$ cat config.mk
export PLATFORM = asap7
export DESIGN_NAME = alu_issue_ctrl_flat
export DESIGN_NICKNAME = d
export VERILOG_FILES = /design/src/rtl/alu_issue_ctrl_pkg.sv /design/src/rtl/alu_issue_ctrl_if.sv /design/src/rtl/alu_issue_ctrl.sv /design/src/flat_wrapper.sv
export SDC_FILE = /design/constraint.sdc
export NUM_CORES = 1
export LEC_CHECK = 0
export ABC_AREA = 0
export BUFFER_PORTS_ARGS = -buffer_cell BUFx2_ASAP7_75t_R
export CAP_MARGIN = 15
export CORE_ASPECT_RATIO = 1.5
export CORE_MARGIN = 1.5
export CORE_UTILIZATION = 40
export CORNER = TC
export DETAILED_ROUTE_END_ITERATION = 8
export PLACE_DENSITY_LB_ADDON = 0.2
export SLEW_MARGIN = 10
export SYNTH_ARGS = -nofsm -noshare
export SYNTH_HDL_FRONTEND = slang
export SYNTH_SLANG_ARGS = --single-unit
$ cat constraint.sdc
# times in ps, capacitances in fF
create_clock -name Clk -period 560 [get_ports Clk]
set_input_delay 112 -clock Clk [delete_from_list [all_inputs] [get_ports Clk]]
set_output_delay 112 -clock Clk [all_outputs]
set_load 1 [all_outputs]
$ cat src/rtl/alu_issue_ctrl_pkg.sv
// Shared definitions for the ALU issue/writeback sequencer: widths, opcodes,
// opcode classification helpers and the sequencer state encoding.
package alu_issue_ctrl_pkg;

    localparam int unsigned DW     = 8;
    localparam int unsigned REG_AW = 3;
    localparam int unsigned OP_W   = 4;

    typedef enum logic [OP_W-1:0] {
        LSH = 4'b0000,
        RSH = 4'b0001,
        AND = 4'b0010,
        OR  = 4'b0011,
        GEQ = 4'b1000,
        EQ  = 4'b1001,
        NEG = 4'b1010,
        ADD = 4'b1011,
        NEQ = 4'b1101
    } op_mne_t;

    typedef enum logic [2:0] {
        IDLE,
        READ_A,
        READ_B,
        EXEC,
        WB
    } issue_st_t;

    // Single-operand ops never need the rs read
    function automatic logic is_unary(input logic [OP_W-1:0] op);
        return (op == LSH) || (op == RSH) || (op == NEG);
    endfunction

    // Compare ops retire into the flag instead of the register file
    function automatic logic is_cmp(input logic [OP_W-1:0] op);
        return (op == GEQ) || (op == EQ) || (op == NEQ);
    endfunction

    function automatic logic is_valid(input logic [OP_W-1:0] op);
        return op inside {LSH, RSH, AND, OR, GEQ, EQ, NEG, ADD, NEQ};
    endfunction

endpackage

$ cat src/rtl/alu_issue_ctrl_if.sv
// Bundle of decoder handshake, register-file ports and ALU ports seen by the
// issue sequencer; master is the sequencer, slave is its surroundings.
interface alu_issue_ctrl_if;
    import alu_issue_ctrl_pkg::*;

    logic              InstValid;
    logic              InstReady;
    logic [OP_W-1:0]   InstOp;
    logic [REG_AW-1:0] InstRd;
    logic [REG_AW-1:0] InstRs;
    logic [REG_AW-1:0] RfRdAddr;
    logic [DW-1:0]     RfRdData;
    logic [DW-1:0]     AluA;
    logic [DW-1:0]     AluB;
    logic [OP_W-1:0]   AluOp;
    logic [DW-1:0]     AluOut;
    logic              RfWrEn;
    logic [REG_AW-1:0] RfWrAddr;
    logic [DW-1:0]     RfWrData;
    logic              Flag;
    logic              Done;

    modport master (
        input  InstValid, InstOp, InstRd, InstRs, RfRdData, AluOut,
        output InstReady, RfRdAddr, AluA, AluB, AluOp,
               RfWrEn, RfWrAddr, RfWrData, Flag, Done
    );

    modport slave (
        output InstValid, InstOp, InstRd, InstRs, RfRdData, AluOut,
        input  InstReady, RfRdAddr, AluA, AluB, AluOp,
               RfWrEn, RfWrAddr, RfWrData, Flag, Done
    );

endinterface

$ cat src/rtl/alu_issue_ctrl.sv
// Multi-cycle issue/writeback sequencer: one instruction in flight, operands
// fetched through a single RF read port, result written back or to the flag.
module alu_issue_ctrl
    import alu_issue_ctrl_pkg::*;
(
    input  logic             Clk,
    input  logic             Reset,
    alu_issue_ctrl_if.master bus
);

    issue_st_t         state;
    issue_st_t         state_d;
    logic              accept_c;
    logic [REG_AW-1:0] rd_addr_c;

    logic [OP_W-1:0]   op_q;
    logic [REG_AW-1:0] rd_q;
    logic [REG_AW-1:0] rs_q;
    logic [DW-1:0]     result_q;
    logic [DW-1:0]     alu_a_q;
    logic [DW-1:0]     alu_b_q;
    logic [OP_W-1:0]   alu_op_q;
    logic              flag_q;
    logic              done_q;
    logic              wr_en_q;
    logic              ready_q;

    always_ff @(posedge Clk or negedge Reset) begin
        if (!Reset) state <= IDLE;
        else        state <= state_d;
    end

    // Next state and the combinational RF read address
    always_comb begin
        state_d   = state;
        accept_c  = 1'b0;
        rd_addr_c = '0;
        case (state)
            IDLE: begin
                accept_c = bus.InstValid;
                if (bus.InstValid) state_d = is_valid(bus.InstOp) ? READ_A : WB;
            end
            READ_A: begin
                rd_addr_c = rd_q;
                state_d   = is_unary(op_q) ? EXEC : READ_B;
            end
            READ_B: begin
                rd_addr_c = rs_q;
                state_d   = EXEC;
            end
            EXEC:    state_d = WB;
            WB:      state_d = IDLE;
            default: state_d = IDLE;
        endcase
    end

    // Instruction latch, operand/result registers and registered outputs
    always_ff @(posedge Clk or negedge Reset) begin
        if (!Reset) begin
            op_q     <= '0;
            rd_q     <= '0;
            rs_q     <= '0;
            result_q <= '0;
            alu_a_q  <= '0;
            alu_b_q  <= '0;
            alu_op_q <= '0;
            flag_q   <= 1'b0;
            done_q   <= 1'b0;
            wr_en_q  <= 1'b0;
            ready_q  <= 1'b1;
        end else begin
            ready_q <= (state_d == IDLE);
            done_q  <= (state_d == WB);
            // EXEC is only reached by defined ops, so NOPs never write
            wr_en_q <= (state == EXEC) && !is_cmp(op_q);
            case (state)
                IDLE: begin
                    if (accept_c) begin
                        op_q <= bus.InstOp;
                        rd_q <= bus.InstRd;
                        rs_q <= bus.InstRs;
                    end
                end
                READ_A: begin
                    alu_a_q <= bus.RfRdData;
                    if (is_unary(op_q)) begin
                        alu_b_q  <= '0;
                        alu_op_q <= op_q;
                    end
                end
                READ_B: begin
                    alu_b_q  <= bus.RfRdData;
                    alu_op_q <= op_q;
                end
                EXEC: result_q <= bus.AluOut;
                WB: begin
                    if (is_cmp(op_q)) flag_q <= result_q[0];
                end
                default: ;
            endcase
        end
    end

    assign bus.InstReady = ready_q;
    assign bus.RfRdAddr  = rd_addr_c;
    assign bus.AluA      = alu_a_q;
    assign bus.AluB      = alu_b_q;
    assign bus.AluOp     = alu_op_q;
    assign bus.RfWrEn    = wr_en_q;
    assign bus.RfWrAddr  = rd_q;
    assign bus.RfWrData  = result_q;
    assign bus.Flag      = flag_q;
    assign bus.Done      = done_q;

endmodule

$ cat src/flat_wrapper.sv
// flat-port wrapper written by rule: the top's interface ports become plain ports
module alu_issue_ctrl_flat import alu_issue_ctrl_pkg::*;
  (Clk, Reset, bus_InstValid, bus_InstOp, bus_InstRd, bus_InstRs, bus_RfRdData, bus_AluOut, bus_InstReady, bus_RfRdAddr, bus_AluA, bus_AluB, bus_AluOp, bus_RfWrEn, bus_RfWrAddr, bus_RfWrData, bus_Flag, bus_Done);
  alu_issue_ctrl_if bus_i ();
  input  logic Clk;
  input  logic Reset;
  input wire logic [$bits(bus_i.InstValid)-1:0] bus_InstValid;
  input wire logic [$bits(bus_i.InstOp)-1:0] bus_InstOp;
  input wire logic [$bits(bus_i.InstRd)-1:0] bus_InstRd;
  input wire logic [$bits(bus_i.InstRs)-1:0] bus_InstRs;
  input wire logic [$bits(bus_i.RfRdData)-1:0] bus_RfRdData;
  input wire logic [$bits(bus_i.AluOut)-1:0] bus_AluOut;
  output wire logic [$bits(bus_i.InstReady)-1:0] bus_InstReady;
  output wire logic [$bits(bus_i.RfRdAddr)-1:0] bus_RfRdAddr;
  output wire logic [$bits(bus_i.AluA)-1:0] bus_AluA;
  output wire logic [$bits(bus_i.AluB)-1:0] bus_AluB;
  output wire logic [$bits(bus_i.AluOp)-1:0] bus_AluOp;
  output wire logic [$bits(bus_i.RfWrEn)-1:0] bus_RfWrEn;
  output wire logic [$bits(bus_i.RfWrAddr)-1:0] bus_RfWrAddr;
  output wire logic [$bits(bus_i.RfWrData)-1:0] bus_RfWrData;
  output wire logic [$bits(bus_i.Flag)-1:0] bus_Flag;
  output wire logic [$bits(bus_i.Done)-1:0] bus_Done;
  assign bus_i.InstValid = bus_InstValid;
  assign bus_i.InstOp = bus_InstOp;
  assign bus_i.InstRd = bus_InstRd;
  assign bus_i.InstRs = bus_InstRs;
  assign bus_i.RfRdData = bus_RfRdData;
  assign bus_i.AluOut = bus_AluOut;
  assign bus_InstReady = bus_i.InstReady;
  assign bus_RfRdAddr = bus_i.RfRdAddr;
  assign bus_AluA = bus_i.AluA;
  assign bus_AluB = bus_i.AluB;
  assign bus_AluOp = bus_i.AluOp;
  assign bus_RfWrEn = bus_i.RfWrEn;
  assign bus_RfWrAddr = bus_i.RfWrAddr;
  assign bus_RfWrData = bus_i.RfWrData;
  assign bus_Flag = bus_i.Flag;
  assign bus_Done = bus_i.Done;
  alu_issue_ctrl u_core (.Clk(Clk), .Reset(Reset), .bus(bus_i));
endmodule
# Word level (Yosys, flattened, before mapping)
# Cells that the tools add are included.
# classes
eq_ne	19
muxes	10
n_reduce_logical	15
# op_table
cell	n
$eq A4 B4 Y1 const B	9
$pmux W8 S2	1
$pmux W3 S4	1
$reduce_bool A9 Y1	1
$eq A4 B1 Y1 const B	2
$eq A4 B2 Y1 const B	2
$logic_not A4 Y1	2
$mux W8	1
$pmux W4 S2	1
$eq A3 B2 Y1 const B	2
$eq A3 B3 Y1 const B	2
$logic_not A3 Y1	2
$mux W3	2
$pmux W3 S2	1
$reduce_and A2 Y1	3
$logic_or A1 B1 Y1	4
$mux W4	1
$eq A3 B1 Y1 const B	1
$mux W1	2
$ne A2 B1 Y1 const B	1
$reduce_bool A2 Y1	1
$logic_and A1 B1 Y1	1
$logic_not A1 Y1	1
# totals
regBits	45
in_bits	29
word_cells	56

# Longest topological paths before layout
# depth
ltp_word	6
depth_mapped	6
mapped_depth_nobuf	4

# Worst setup path after synthesis
# Ideal clock, no wire load.
# synth_path
path_type	register -> output
start	reg u_core.state[0]
end	out bus_RfRdAddr[0]
t_arrival_ps	200.0
path_slack_ps	248.0
path_stages_with_launch	6
n_path_buf	2
path_cell_list	DFFASRHQNx1 INVx2 BUFx3 AND3x4 BUFx2 AO22x2
# synth_via
elab_chain_len	2
word_cells_on_any_way	3
# synth_rtl
element	line	source
from (decl)	alu_issue_ctrl.sv:11	issue_st_t state;
from (signal assigned)	alu_issue_ctrl.sv:30	else state <= state_d;
$eq A3 B2 Y1 or $eq A3 B1 Y1 (tied branches)	alu_issue_ctrl.sv:38	case (state)
$pmux W3 S2 *	alu_issue_ctrl.sv:38	
to (decl)	flat_wrapper.sv:14	output wire logic [$bits(bus_i.RfRdAddr)-1:0] bus_RfRdAddr;
# Mark *: on every way between the ends. The rest lies on a longest branch, timed or not.

==> results.md <==
Run status:
- The flow ran to the end, and the final reports show no timing, DRC or antenna violations.

Clock tree:
- TritonCTS created 5 clock buffers.
- The number of setup buffers added after CTS is 0.
- The clock transition at the registers of the reported paths is 37 ps.
- The number of sinks handled by clock tree synthesis is 44.
- The H-tree was split into 2 levels.
- Once the clock tree was built, the resizer swapped 0 gates to a different size.
- TritonCTS built the clock tree.
- In this run the deepest clock path goes through 2 buffers.
- The latest clock arrival within the worst-skew pair is 54 ps.
- The clock tree root driver cell is BUFx2.
- After clock tree synthesis, the flow added hold-fix buffers numbering 0.

Routing:
- The average detailed-routed wire length per instance is 1.57 µm.
- After the first detailed-routing iteration, the DRC count stood at 40.
- For this block, the via count after detailed routing is 2068.
- Once detail routing completed, the nets flagged for antenna violations numbered 0.
- The number of detailed-route iterations in the first pass is 3.
- Dividing the detail-routed via count by the number of cells gives 5.33.
- The DRC violation count after routing is 0.
- The wire length reported by the detailed router is 611 µm.

Setup path:
- The critical path launch point type is a flop.
- The cell with the largest stage delay on the worst path is DFFASRHQNx1.
- The critical path class is flop to output port.
- The register-to-register setup slack is 279 ps.
- The cell count of the worst reg-to-reg path is 4.
- The endpoint arrival time on the critical path is 314 ps.
- The startpoint of the worst register-to-register path is u_core.bus.Done$_DFF_PN0_.
- The number of buffers and inverters on the critical path is 1.
- The kind of cell adding the most delay to the critical path is flip-flops.
- The critical path data required time is 448 ps.
- The endpoint identified for the worst register-to-register timing path is u_core.bus.AluOp[0]$_DFFE_PN0P_.
- The critical path goes through AND3x4, AO22x2, BUFx2.
- The capturing element type of the critical path is an output port.
- The top fanout value on the critical path is 21.
- The largest single stage delay on the critical path is 120 ps.

Floorplan:
- The area of the core is 74.5 µm².
- The die span in y is 13.7 µm.
- The floorplan step defined a die boundary enclosing 139 µm².
- Once the floorplan was initialized, standard cells occupied 40.9% of the core.
- For this design the top-level I/O count stands at 67.
- After floorplanning, the core was divided into 39 placement rows.
- The horizontal extent of the die is 10.1 µm.

STA:
- On the final layout, the worst hold slack is 61.5 ps.
- The worst setup skew after layout is 5.45 ps.
- The setup TNS is 0 ps.
- The maximum clock frequency is 2350 MHz.
- At the pin with the least slew margin, the transition time is 200 ps.
- The total of endpoints with negative setup slack in the final report is 0.
- The final critical-path required period is 426 ps.
- The headroom to the max-slew limit is 37.6%.
- Setup repair after global routing left no endpoint under its margin.
- The share of the clock period used by the worst path after layout is 76.0%.
- The number of pins with negative max-slew slack in the final report came to 0.
- The number of hold-slack violations in the final timing report is 0.

Power and ir drop:
- Cell internal power was estimated by the tool at 286 µW.
- In this run the static leakage power is 23.0 nW.
- The net switching power figure is 165 µW.
- The clock network burns 10.2% of the power.
- VDD sags by at most 0.00202 V.
- The power density over cell area is 11600 nW/µm².
- Sequential cells burn 41.3% of the power.
- The switching share of power is 36.5%.
- The combinational cell fraction of total power is 48.5%.

Yosys:
- By area the synthesized netlist is led by DFFASRHQNx1 55%, AO21x1 8.3%, INVx1 5.9%, NOR2x1 5.7%, AO22x2 4.8%.
- Synthesis instantiated 26 different standard cells from the library.
- Summing the areas of all compound-gate instances in the mapped netlist gives 18.3% of the synthesized area.
- The number of standard cells after synthesis is 205.
- The largest total area in the synthesized netlist belongs to DFFASRHQNx1.
- The post-synthesis share of cell area spent on and, or, nand and nor gates is 16.8%.
- The mean cell area of the mapped netlist is 0.149 µm².
- The area share of the largest cell type after synthesis is 54.7%.
- For this run, the number of Yosys warnings is 1.
- The async set-reset flop share out of synthesis is 100%.
- Among all cell types in the netlist, the one instantiated most often is DFFASRHQNx1.
- In the synthesized netlist the dominant register cell turns out to be DFFASRHQNx1.
- The area share of fa/ha/maj cells after synthesis is 0%.
- After synthesis, the largest family of logic cells by area is compound AO/OA/AOI/OAI gates.
- After synthesis the netlist holds a flip-flop and latch count of 44.
- The area share of xor/xnor cells in the synthesized design is 0%.
- The cell area that synthesis handed to floorplanning was 30.5 µm².
- The post-synthesis sequential area ratio is 54.7%.
- The commonest cells after synthesis are 44 x DFFASRHQNx1, 41 x INVx1, 29 x AO21x1, 20 x NOR2x1, 12 x AND2x2.

GRT:
- Summed over all layers, the global routing overflow is 0.
- The number of global-route vias before repair is 2045.
- M3 is the most crowded layer.
- The M3 track demand over resource in global routing is 11.7%.
- The M2 track utilization from global routing is 10.9%.
- The maximum number of pins on one net before global-route repair is 45.
- In the global route stage, overall resource usage came out at 5.64%.
- Global routing consumed, on the M4 layer, 1.76% of the routing resources.
- The wire length of the first global-routing pass is 986 µm.

Cells and area:
- The net total in the final layout is 339.
- Once layout is complete, the utilization of the core stands at 52.4%.
- Relative to the synthesized area, the layout overhead comes to 28.0%.
- The count of filler cells inserted in the layout is 424.
- The antenna diode count is 0.
- Of the cells placed in the final design, the portion with a size suffix greater than 1 is 34.5%.

Hold path:
- The endpoint with the worst hold slack is u_core.bus.InstReady$_DFF_PN1_.
- The cell depth of the worst min-delay path is 2.
- The worst hold path begins at bus_InstValid.
- The path type of the worst min-delay path is input pin to flop.

Place:
- The HPWL after detailed placement is 470 µm.
- Port buffering added 66 buffers.
- The routability congestion estimate from global placement is 0.505.

Run:
- The total of max-cap violations is 0.
## routing by layer
metal | share of wire [%] | routed length, µm
M7 | 0 | 0
M6 | 0 | 0
M5 | 7.9 | 48
M4 | 5.6 | 34
M3 | 52 | 317
M2 | 34 | 210
## cell usage in the layout (no fill, tap or decap)
cell type | Yosys | layout
AO21x1 | 29 | 29
AOI22x1 | 1 | 1
OR2x2 | 1 | 1
DFFASRHQNx1 | 44 | 44
AO22x2 | 10 | 10
BUFx2 | 4 | 72
AND3x1 | 1 | 1
NOR2x1 | 20 | 20
AND4x2 | 1 | 1
TIEHIx1 | 1 | 44
OA211x2 | 2 | 2
INVx4 | 1 | 1
AO32x1 | 1 | 1
AND3x4 | 2 | 2
AO22x1 | 1 | 1
OA21x2 | 3 | 3
INVx1 | 41 | 41
BUFx10 | 0 | 1
AND4x1 | 9 | 9
OR3x1 | 2 | 2
NAND2x1 | 6 | 6
AOI221x1 | 2 | 2
OAI21x1 | 2 | 2
AND2x2 | 12 | 12
INVx2 | 2 | 2
## cell type report
cell class	count	area [µm²]	share of cell area [%]
flip-flops and latches	44	16.7	42.8
multi-input cells	105	10.7	27.4
repair buffers	66	4.81	12.3
well taps	78	2.27	5.83
inverters	44	2.00	5.12
tie cells	44	1.92	4.93
clock buffers	7	0.642	1.64
## power by group through the flow
stage | logic [mW] | clock network [mW] | registers [mW]
floorplan | 0.178 | 0 | 0.182
global placement | 0.219 | 0 | 0.190
detailed placement | 0.222 | 0 | 0.190
CTS | 0.222 | 0.0473 | 0.187
global route | 0.233 | 0.0501 | 0.189
finish | 0.219 | 0.0460 | 0.186
## sequential cells by signal, indices dropped and copies added, names as in the netlist
register              flops
u_core.rs_q               3
u_core.bus.AluA           8
u_core.bus.RfWrData       8
u_core.state              2
u_core.bus.InstReady      1
u_core.bus.Flag           1
u_core.bus.Done           1
u_core.bus.RfWrEn         1
u_core.bus.AluOp          4
u_core.bus.RfWrAddr       3
u_core.bus.AluB           8
u_core.op_q               4
## cells by family (layout without fill, tap and decap cells)
| group | Yosys count | after routing |
|---|---|---|
| buffers and inverters | 55 | 117 |
| and+or+nand+nor | 54 | 54 |
| AOI/OAI and AO/OA | 51 | 51 |
| DFF | 44 | 44 |
| other | 1 | 44 |
## through the flow
stage	setup WS [ps]	std cells	area, µm²	power [mW]
2_1_floorplan	248	248	32.4	0.360
3_3_place_gp	209	381	38.4	0.409
3_5_place_dp	206	381	38.4	0.412
4_1_cts	137	388	39.0	0.457
5_1_grt	119	388	39.0	0.472
6_report	134	388	39.0	0.451
## how the worst max path moves through the flow
stage,start,end,slack (ps),cells after the start
2_1_floorplan,u_core.state[0]$_DFF_PN0_,bus_RfRdAddr[0],248,5
3_3_place_gp,u_core.bus.Done$_DFF_PN0_,bus_RfRdAddr[0],209,3
3_5_place_dp,u_core.bus.Done$_DFF_PN0_,bus_RfRdAddr[1],206,3
4_1_cts,u_core.bus.Done$_DFF_PN0_,bus_RfRdAddr[1],137,3
5_1_grt,u_core.bus.Done$_DFF_PN0_,bus_RfRdAddr[2],119,3
6_report,u_core.bus.Done$_DFF_PN0_,bus_RfRdAddr[2],134,3
(Power assumes the default switching activity.)
